**src/rtl/fetch_stage.sv**
```systemverilog
// Instruction fetch: owns the PC, drives imem, registers the fetched instruction and PC+4 into IF/ID.
// Latency: 1 cycle fetch->ID; a redirect decided in ID fetches its target next cycle (1 bubble).
// Backpressure: stall holds PC and IF/ID together; a redirect seen during a stall is dropped and re-presented.
module fetch_stage #(
  parameter logic [31:0] RESET_PC = 32'h80000000,
  parameter logic [31:0] IRQ_PC   = 32'h80000004,
  parameter logic [31:0] EXC_PC   = 32'h80000008
) (
  input  logic        clk,
  input  logic        reset,
  input  logic        stall,
  input  logic [2:0]  pcsrc,
  input  logic        branch_taken,
  input  logic [31:0] jr_target,
  input  logic        irq,
  output logic [31:0] imem_addr,
  input  logic [31:0] imem_rdata,
  output logic [31:0] pc,
  output logic [31:0] id_inst,
  output logic [31:0] id_pc_plus4,
  output logic        id_valid,
  output logic        id_irq
);

  logic [31:0] seq_pc;
  logic [31:0] j_tgt;
  logic [31:0] br_tgt;
  logic [31:0] redirect_tgt;
  logic        redirect;
  logic        irq_pending;

  // Increment keeps the supervisor bit; the low 31 bits wrap on their own.
  assign seq_pc = {pc[31], pc[30:0] + 31'd4};
  assign j_tgt  = {id_pc_plus4[31:28], id_inst[25:0], 2'b00};
  assign br_tgt = id_pc_plus4 + {{14{id_inst[15]}}, id_inst[15:0], 2'b00};

  assign imem_addr = pc;
  // A bubble never carries the interrupt, so EPC always names a real instruction.
  assign id_irq    = irq_pending & id_valid;

  // Next-PC select: only a valid instruction in ID may redirect; undefined codes fall through to sequential.
  always_comb begin
    redirect     = 1'b0;
    redirect_tgt = seq_pc;
    if (id_valid) begin
      case (pcsrc)
        3'b000: begin redirect = 1'b1; redirect_tgt = EXC_PC;    end
        3'b001: begin redirect = 1'b1; redirect_tgt = IRQ_PC;    end
        3'b010: begin redirect = 1'b1; redirect_tgt = j_tgt;     end
        3'b011: begin redirect = 1'b1; redirect_tgt = jr_target; end
        3'b100: begin
          if (branch_taken) begin
            redirect     = 1'b1;
            redirect_tgt = br_tgt;
          end
        end
        default: begin redirect = 1'b0; redirect_tgt = seq_pc; end
      endcase
    end
  end

  // PC and IF/ID register: reset > stall > redirect (flush to bubble) > sequential fetch.
  always_ff @(posedge clk) begin
    if (!reset) begin
      pc          <= RESET_PC;
      id_inst     <= 32'h0;
      id_pc_plus4 <= 32'h0;
      id_valid    <= 1'b0;
    end else if (stall) begin
      pc          <= pc;
      id_inst     <= id_inst;
      id_pc_plus4 <= id_pc_plus4;
      id_valid    <= id_valid;
    end else if (redirect) begin
      pc          <= redirect_tgt;
      id_inst     <= 32'h0;
      id_pc_plus4 <= 32'h0;
      id_valid    <= 1'b0;
    end else begin
      pc          <= seq_pc;
      id_inst     <= imem_rdata;
      id_pc_plus4 <= seq_pc;
      id_valid    <= 1'b1;
    end
  end

  // Pending-interrupt latch: set by any irq level, cleared when the IRQ redirect is actually taken (clear wins).
  always_ff @(posedge clk) begin
    if (!reset) begin
      irq_pending <= 1'b0;
    end else if (!stall && redirect && (pcsrc == 3'b001)) begin
      irq_pending <= 1'b0;
    end else if (irq) begin
      irq_pending <= 1'b1;
    end
  end

endmodule

```
**config.mk**
```make
export PLATFORM = asap7
export DESIGN_NAME = fetch_stage
export DESIGN_NICKNAME = d
export VERILOG_FILES = /design/src/rtl/fetch_stage.sv
export SDC_FILE = /design/constraint.sdc
export NUM_CORES = 1
export LEC_CHECK = 0
export BUFFER_PORTS_ARGS = -buffer_cell BUFx2_ASAP7_75t_R
export CAP_MARGIN = 40
export CORE_AREA = 1 1 15.7 19.6
export CORNER = BC
export DETAILED_ROUTE_END_ITERATION = 10
export DIE_AREA = 0 0 16.7 20.6
export GPL_TIMING_DRIVEN = 0
export PLACE_DENSITY_LB_ADDON = 0.15
export SLEW_MARGIN = 20
export SYNTH_ARGS = -nofsm -noshare
export SYNTH_HDL_FRONTEND = slang
export SYNTH_SLANG_ARGS = --single-unit
```
**constraint.sdc**
```tcl
# times in ps, capacitances in fF
create_clock -name clk -period 320 [get_ports clk]
set_input_delay 32 -clock clk [delete_from_list [all_inputs] [get_ports clk]]
set_output_delay 32 -clock clk [all_outputs]
set_load 5 [all_outputs]
```
==> impl_metrics.json, run 1 <==
{
  "p_leak_nw": 100,
  "wl_m2_mm": 1.32,
  "relSlewSlack_pct": 74.7,
  "clk_pin_slew_ps": 25,
  "synth.most_common_cell": "INVx1",
  "die_w_um": 16.7,
  "initial_utilization_pct": 44.5,
  "tightest_slew_ps": 81.1,
  "place_hpwl_mm": 3.08,
  "rsz0062_at_grt": "no",
  "drt_first_iter_violations": 283,
  "netlist-cell-type-count": 42,
  "path_class": "register to register",
  "gp_congestion": 0.643,
  "arrival_ps": 359,
  "vias_per_cell": 7.72,
  "status": "complete, no violations",
  "finalSetupViolCount": 0,
  "first_pass_iters": 5,
  "period_minus_slack_ps": 314,
  "cts_max_path_buffers": 2,
  "diodes": 0,
  "synth_common_cells": "INVx1, BUFx2, AO21x1, DFFHQNx1, AND2x2",
  "worst_hold_slack_ps": 5.36,
  "cts_root_buf": "BUFx4",
  "nets": 1332,
  "track_usage_pct": 13.4,
  "ys_seq_area_share_pct": 23.9,
  "synthToLayoutAreaGrowth_pct": 18.2,
  "clock-sinks": 98,
  "grt_max_degree": 18,
  "numCtsBuffers": 9,
  "critPathRequiredTime_ps": 364,
  "ys.flop_type": "DFFHQNx1",
  "layout-drive-gt1-share_pct": 50.3,
  "antenna_left": 0,
  "grt_first_pass_wirelength_mm": 5.59,
  "hold_class": "input pin to register",
  "insertion_delay_ps": 54,
  "path_max_fanout": 7,
  "maxCapViolations": 0,
  "m3WireLength_mm": 2.01,
  "ioPinCount": 202,
  "rows": 68,
  "grt_pass1_vias": 9637,
  "drt-wirelength-per-cell_um": 2.81,
  "syn_inst": 1037,
  "dr_total_vias": 10800,
  "synth_warnings": 1,
  "ir_drop_uv": 2450,
  "yosys.area.top_type_share_pct": 23.9,
  "tritoncts": "built",
  "fin_cells": 1400,
  "syn_area_um2": 120,
  "skew_ps": 5.22,
  "cts.htree.levels": 3,
  "hold_viol": 0,
  "synthTopCellsByArea": "DFFHQNx1, AO21x1, BUFx2",
  "die_height_um": 20.6,
  "die-area_um2": 344,
  "fin_crit_sh_pct": 98.2,
  "core_area_um2": 269,
  "ys_ff_latch": 98,
  "clock.fmax_mhz": 3180,
  "start_kind": "register",
  "port_buffers": 199,
  "wl_mm": 3.94,
  "avgSynthCellArea_um2": 0.115,
  "route.m4.wl_um": 430,
  "gr-total-overflow": 0,
  "drc": 0,
  "synth_nets": 1110,
  "n_fill_cell": 1527,
  "slew_viol_final": 0,
  "end_kind": "register",
  "highest_layer": "M5",
  "numPlacedInstances": 1372,
  "async_flop_share_pct": 0,
  "synth_area_leader_cell": "DFFHQNx1",
  "p_per_area_nw_per_um2": 7960
}
==> per-stage QoR <==
stage	setup WS (ps)	power (W)	setup TNS [ps]	utilization, %	area, um^2
detailed placement	-22.4	0.000815	-43.5	51.4	138
floorplan	-6.95	0.000738	-6.95	-	120
global route	0.0784	0.00115	0	52.6	141
global placement	-22.1	0.000814	-44.4	51.4	138
finish	5.76	0.00113	0	52.6	141
CTS	4.00	0.00112	0	52.4	141
==> layout by cell type (no fill, tap or decap), types with 3 or more instances in the layout <==
| cell type | Yosys | layout |
|---|---|---|
| AND5x1 | 3 | 3 |
| AO211x2 | 6 | 6 |
| NOR2x1 | 17 | 17 |
| BUFx3 | 1 | 12 |
| AO221x1 | 15 | 15 |
| XOR2x2 | 26 | 26 |
| OAI21x1 | 21 | 21 |
| INVx1 | 119 | 119 |
| INVx6 | 0 | 3 |
| AOI21x1 | 13 | 13 |
| BUFx6f | 2 | 3 |
| AO32x1 | 21 | 21 |
| AOI211x1 | 5 | 5 |
| AOI22x1 | 6 | 6 |
| OA31x2 | 7 | 7 |
| OA211x2 | 19 | 19 |
| BUFx2 | 113 | 314 |
| DFFHQNx1 | 98 | 98 |
| AO222x2 | 8 | 8 |
| OR4x1 | 20 | 20 |
| AND3x1 | 65 | 65 |
| AND4x1 | 15 | 15 |
| BUFx4 | 0 | 9 |
| AO22x1 | 21 | 21 |
| OA21x2 | 48 | 48 |
| AO21x1 | 100 | 100 |
| MAJx2 | 7 | 7 |
| OR2x2 | 26 | 26 |
| NAND2x1 | 41 | 41 |
| AND2x2 | 91 | 91 |
| XNOR2x2 | 42 | 42 |
| OAI22x1 | 6 | 6 |
| OR3x1 | 28 | 28 |
| OA22x2 | 5 | 5 |
| OR5x1 | 9 | 9 |
==> cells by family (layout without fill, tap and decap cells) <==
logic type	after synthesis	count (layout)	share of synthesized area [%]
simple gates	320	320	24.3
compound gates	306	306	30.0
buf+inv	236	463	11.6
flops	98	98	23.9
xor+xnor	69	69	9.26
fa+ha+maj	8	8	0.938
==> layer usage <==
metal | GRT usage, % | up-vias
M1 | - | 4017
M2 | 27.3 | 5832
M3 | 29.2 | 805
M4 | 3.80 | 156
M5 | 4.12 | 0
M6 | 0 | 0
M7 | 0 | -
==> flip-flops by register name (all words and copies together), names as in the netlist <==
register     flops
id_inst         32
id_pc_plus4     32
id_valid         1
imem_addr       32
irq_pending      1
==> worst max-delay path, cell delays in order, from the launching register on <==
cell,delay [ps]
DFFHQNx1,40
BUFx6f,17
OR5x1,34
OR5x1,34
BUFx3,17
BUFx3,15
OR3x1,38
OR3x1,41
OR3x1,27
OAI21x1,6
AO32x1,19
AO221x1,15
==> cell type report <==
class | count | area, um^2 | area share, %
Timing Repair Buffer | 211 | 15.5 | 11.0
Tap cell | 136 | 3.97 | 2.80
Inverter | 119 | 5.21 | 3.68
Clock inverter | 4 | 0.700 | 0.495
Multi-Input combinational cell | 703 | 77.1 | 54.5
Buffer | 117 | 8.76 | 6.20
Clock buffer | 12 | 1.55 | 1.09
Sequential cell | 98 | 28.6 | 20.2
==> path summary, 6_finish.rpt <==
check                                                 start                          end  slack, ps  cells after the start
worst max-delay path              imem_addr[3]$_SDFFE_PN0N_   imem_addr[25]$_SDFFE_PN0N_          6                     11
worst min-delay path                          jr_target[22]   imem_addr[22]$_SDFFE_PN0N_          5                      3
worst max register to register    imem_addr[3]$_SDFFE_PN0N_   imem_addr[25]$_SDFFE_PN0N_          6                     11
worst min register to register  id_pc_plus4[0]$_SDFFE_PN0N_  id_pc_plus4[0]$_SDFFE_PN0N_         48                      2
==> report_power, final <==
part / internal [W] / total, W / switching [W]
combinational: 0.000141 / 0.000309 / 0.000168
clock: 0.000134 / 0.000326 / 0.000192
sequential: 0.000478 / 0.000491 / 0.0000136
==> timing repair <==
item,in CTS,in global routing
pin swaps,2,2
gates resized for setup,0,1
hold buffers,1,0
gates cloned,0,0
hold endpoints to repair,1,0
endpoints found under the setup margin,4,4
setup buffers,4,7
(Power assumes the default switching activity.)
==> run 2: changes to the inputs <==
CTS_CLUSTER_DIAMETER = 20   (was not set)
REMOVE_ABC_BUFFERS = 1   (was not set)
==> impl_metrics.json, run 2 (synthesized netlist as in run 1, its figures left out) <==
{
  "reg2reg_from": "imem_addr[2]$_SDFFE_PN0N_",
  "violations": "setup timing",
  "port_buffers": 201,
  "diodes": 0,
  "crit_end": "imem_addr[30]$_SDFFE_PN0N_",
  "insertion_delay_ps": 52,
  "skew_ps": 4.00,
  "die_height_um": 20.6,
  "clock.fmax_mhz": 3100,
  "post_dp_cell_area_um2": 132,
  "clock-sinks": 98,
  "hold_viol": 0,
  "grt_pass1_vias": 9087,
  "drt_first_iter_violations": 190,
  "setup_slack_ps": -2.40,
  "vias_per_cell": 7.68,
  "gr-total-overflow": 0,
  "nets": 1235,
  "gp_congestion": 0.571,
  "r2r_cells": 8,
  "die-area_um2": 344,
  "grt_max_degree": 54,
  "startpoint": "imem_addr[2]$_SDFFE_PN0N_",
  "start_kind": "register",
  "cts_root_buf": "BUFx4",
  "tritoncts": "built",
  "maxCapViolations": 0,
  "path_class": "register to register",
  "ioPinCount": 202,
  "synthToLayoutAreaGrowth_pct": 13.3,
  "numCtsBuffers": 9,
  "place_hpwl_mm": 2.42,
  "slew_viol_final": 0,
  "cts_max_path_buffers": 2,
  "end_kind": "register",
  "critPathRequiredTime_ps": 371,
  "finalSetupViolCount": 1,
  "dr_total_vias": 10000,
  "path_max_fanout": 7,
  "first_pass_iters": 4,
  "regToRegSetupSlack_ps": -2,
  "rows": 68,
  "grt_first_pass_wirelength_mm": 4.89,
  "r2r-end": "imem_addr[30]$_SDFFE_PN0N_",
  "drt-wirelength-per-cell_um": 2.56,
  "relSlewSlack_pct": 51.2,
  "pre_cts_ws_ps": -55.2,
  "arrival_ps": 373,
  "rsz0062_at_grt": "yes",
  "layout-drive-gt1-share_pct": 47.1,
  "cts.htree.levels": 3,
  "hold_class": "input pin to register",
  "die_w_um": 16.7,
  "fin_crit_sh_pct": 101,
  "p_per_area_nw_per_um2": 7740,
  "p_leak_nw": 96.2,
  "ir_drop_uv": 2550,
  "n_fill_cell": 1566,
  "multi_input_area_um2": 77.3,
  "final_cell_mix": "BUFx2, INVx1, AO21x1",
  "initial_utilization_pct": 44.5,
  "clk_pin_slew_ps": 23,
  "tightest_slew_ps": 156,
  "period_minus_slack_ps": 322,
  "finalPower_w": 0.00105,
  "track_usage_pct": 11.2,
  "core_area_um2": 269,
  "register_area_um2": 28.6,
  "wl_mm": 3.34,
  "antenna_left": 0,
  "final_cell_area_um2": 136,
  "drc": 0,
  "status": "complete, but fails checks",
  "final_common_cell": "BUFx2"
}
==> run 2: cell types whose count changed in the layout (fill, tap and decap cells not counted), sizes merged <==
cell | previous run | this run
CKINVDC | 1 | 0
BUF | 340 | 242
AO21 | 100 | 101
==> run 2: worst min-delay path by stage <==
| stage | depth (start not counted) | start | endpoint | slack (ps) |
|---|---|---|---|---|
| finish | 3 | jr_target[22] | imem_addr[22]$_SDFFE_PN0N_ | 8 |
| global route | 3 | jr_target[10] | imem_addr[10]$_SDFFE_PN0N_ | 5 |
| CTS | 3 | jr_target[22] | imem_addr[22]$_SDFFE_PN0N_ | 6 |
| detailed placement | 2 | id_pc_plus4[1]$_SDFFE_PN0N_ | id_pc_plus4[1]$_SDFFE_PN0N_ | 47 |
| global placement | 2 | id_pc_plus4[1]$_SDFFE_PN0N_ | id_pc_plus4[1]$_SDFFE_PN0N_ | 47 |
| floorplan | 1 | reset | id_pc_plus4[5]$_SDFFE_PN0N_ | 31 |
==> run 2: report_power, final <==
part           internal (W)  switching, W  total [W]  leakage, nW
Sequential         0.000478     0.0000191   0.000497         16.1
Combinational      0.000137      0.000150   0.000288         78.9
Clock             0.0000911      0.000173   0.000264         1.10
==> run 2: critical path, cell delays in order, from the launching register on <==
cell and delay, ps:
DFFHQNx2 46, OR5x2 45, OR5x2 47, OR4x2 41, OR3x2 35, OR3x2 31
XNOR2x1 17, AO222x2 30, AO32x1 22
==> run 2: repair_timing <==
item / 4_1_cts / 5_1_grt
endpoints found under the setup margin: 19 / 7
pin swaps: 3 / 6
hold endpoints to repair: 1 / 0
gates resized for setup: 8 / 2
setup buffers: 8 / 10
hold buffers: 1 / 0
cloned: 0 / 1
==> run 2: stage by stage <==
step	hold WS, ps	utilization [%]	std cells	TNS [ps]
4_1_cts	5.89	50.0	1290	-6.55
5_1_grt	4.51	50.5	1302	-8.26
3_3_place_gp	47.0	48.2	1257	-15473
2_1_floorplan	31.5	-	920	-727
6_report	7.72	50.5	1302	-2.40
3_5_place_dp	47.2	49.1	1266	-461
==> run 2: per-layer routing <==
metal	GRT usage [%]	vias to the layer above	routed length [um]
M1	-	3825	-
M2	23.6	5470	1230
M3	24.3	567	1720
M4	3.01	143	260
M5	3.29	0	125
M6	0	0	0
M7	0	-	0
==> run 2: layout make-up <==
cell class / instances / area share (%)
Inverter: 119 / 3.86
Clock inverter: 3 / 0.226
Clock buffer: 12 / 0.871
Multi-Input combinational cell: 704 / 57.0
Sequential cell: 98 / 21.1
Timing Repair Buffer: 230 / 14.0
Tap cell: 136 / 2.93
==> run 3: changes to the inputs <==
SKIP_CTS_REPAIR_TIMING = 1   (was not set)
==> impl_metrics.json, run 3 (synthesized netlist as in run 1, its figures left out) <==
{
  "status": "complete, but fails checks",
  "violations": "setup timing",
  "cts.htree.levels": 3,
  "layout-drive-gt1-share_pct": 46.9,
  "track_usage_pct": 11.1,
  "nets": 1237,
  "initial_utilization_pct": 44.5,
  "core_area_um2": 269,
  "hold_end": "imem_addr[27]$_SDFFE_PN0N_",
  "hold_class": "input pin to register",
  "m3WireLength_mm": 1.70,
  "relSlewSlack_pct": 50.5,
  "die_height_um": 20.6,
  "crit_path_cell_trace": "OR5x2, OR5x2, OR4x2, OR3x2, OR3x2, XNOR2x1, AO222x2, AO32x1",
  "ir_drop_uv": 2560,
  "clk_pin_slew_ps": 24,
  "gp_congestion": 0.571,
  "skew_ps": 4.70,
  "hold_viol": 0,
  "setup_tns_ps": -20.3,
  "cts_root_buf": "BUFx4",
  "slowest_delay_ps": 53,
  "path_max_fanout": 7,
  "route.m4.wl_um": 261,
  "rows": 68,
  "final_cell_mix": "BUFx2, INVx1, AO21x1",
  "fin_crit_sh_pct": 105,
  "r2r-end": "imem_addr[30]$_SDFFE_PN0N_",
  "clock-sinks": 98,
  "diodes": 0,
  "reg2reg_from": "imem_addr[2]$_SDFFE_PN0N_",
  "numCtsBuffers": 9,
  "wl_mm": 3.32,
  "cts_max_path_buffers": 2,
  "start_kind": "register",
  "swShare_pct": 32.7,
  "die_w_um": 16.7,
  "clock_power_share_pct": 25.2,
  "switching_power_w": 0.000344,
  "arrival_ps": 387,
  "internal_power_w": 0.000707,
  "tritoncts": "built",
  "fin_cells": 1304,
  "slew_viol_final": 0,
  "p_leak_nw": 96.3,
  "die-area_um2": 344,
  "end_kind": "register",
  "grt_first_pass_wirelength_mm": 4.84,
  "grt_pass1_vias": 9048,
  "path_class": "register to register",
  "gr-total-overflow": 0,
  "regToRegSetupSlack_ps": -16,
  "p_per_area_nw_per_um2": 7740,
  "combPwrFrac_pct": 27.3,
  "final_common_cell": "BUFx2",
  "antenna_left": 0,
  "tightest_slew_ps": 158,
  "numPlacedInstances": 1266,
  "seq_power_share_pct": 47.5,
  "r2r_cells": 8,
  "grt_max_degree": 54,
  "place_hpwl_mm": 2.42,
  "first_pass_iters": 4,
  "cp_slowest_cell": "DFFHQNx2",
  "drc": 0,
  "wl_m2_mm": 1.23,
  "critPathRequiredTime_ps": 371,
  "synthToLayoutAreaGrowth_pct": 13.5,
  "insertion_delay_ps": 52,
  "highest_layer": "M5",
  "hp-start": "jr_target[27]",
  "vias_per_cell": 7.74,
  "worstHoldPathCells": 4,
  "drt-wirelength-per-cell_um": 2.55,
  "startpoint": "imem_addr[2]$_SDFFE_PN0N_",
  "ioPinCount": 202,
  "period_minus_slack_ps": 336,
  "maxCapViolations": 0,
  "drt_first_iter_violations": 224,
  "n_fill_cell": 1564,
  "setup_slack_ps": -15.8,
  "rsz0062_at_grt": "yes",
  "dr_total_vias": 10100,
  "clock.fmax_mhz": 2980,
  "port_buffers": 201,
  "finalSetupViolCount": 2,
  "pre_cts_ws_ps": -55.2
}
run 3: critical path, delay by kind of cell (launching register included):
kind	cells	cell delay, ps
xor gates and xnor gates	1	17
and+or+nand+nor	5	206
DFF	1	53
AOI/OAI and AO/OA	2	52
run 3: routing by layer:
metal,global-route usage [%],vias up
M1,-,3833
M2,23.4,5562
M3,23.9,551
M4,3.01,141
M5,3.29,0
M6,0,0
M7,0,-
run 3: how the worst max path moves through the flow:
stage / end / slack [ps]
2_1_floorplan: imem_addr[31]$_SDFFE_PN1P_ / -75
3_3_place_gp: imem_addr[21]$_SDFFE_PN0N_ / -227
3_5_place_dp: imem_addr[30]$_SDFFE_PN0N_ / -55
4_1_cts: imem_addr[30]$_SDFFE_PN0N_ / -52
5_1_grt: imem_addr[30]$_SDFFE_PN0N_ / -21
6_report: imem_addr[30]$_SDFFE_PN0N_ / -16
run 3: area by class of cell:
cell class	count	area [um^2]	share of cell area, %
repair buffers	231	19.0	14.0
flip-flops and latches	98	28.6	21.1
well taps	136	3.97	2.92
clock buffers	12	1.18	0.870
multi-input cells	705	77.4	57.0
inverters	119	5.23	3.86
clock inverters	3	0.306	0.226
run 3: per-stage QoR:
step	total power [W]	utilization [%]	hold slack (ps)	area [um^2]
after global routing	0.00108	50.5	4.51	136
after global placement	0.000794	48.2	47.0	130
after detailed placement	0.000799	49.1	47.2	132
final	0.00105	50.5	7.34	136
after CTS	0.00105	49.7	-2.78	133
after floorplan	0.000708	-	31.5	111
run 3: power by group through the flow:
| stage | combinational (W) | sequential, W | clock [W] |
|---|---|---|---|
| after CTS | 0.000282 | 0.000499 | 0.000266 |
| final | 0.000287 | 0.000499 | 0.000265 |
| after detailed placement | 0.000282 | 0.000517 | 0 |
| after global placement | 0.000274 | 0.000520 | 0 |
| after global routing | 0.000297 | 0.000500 | 0.000279 |
| after floorplan | 0.000191 | 0.000517 | 0 |
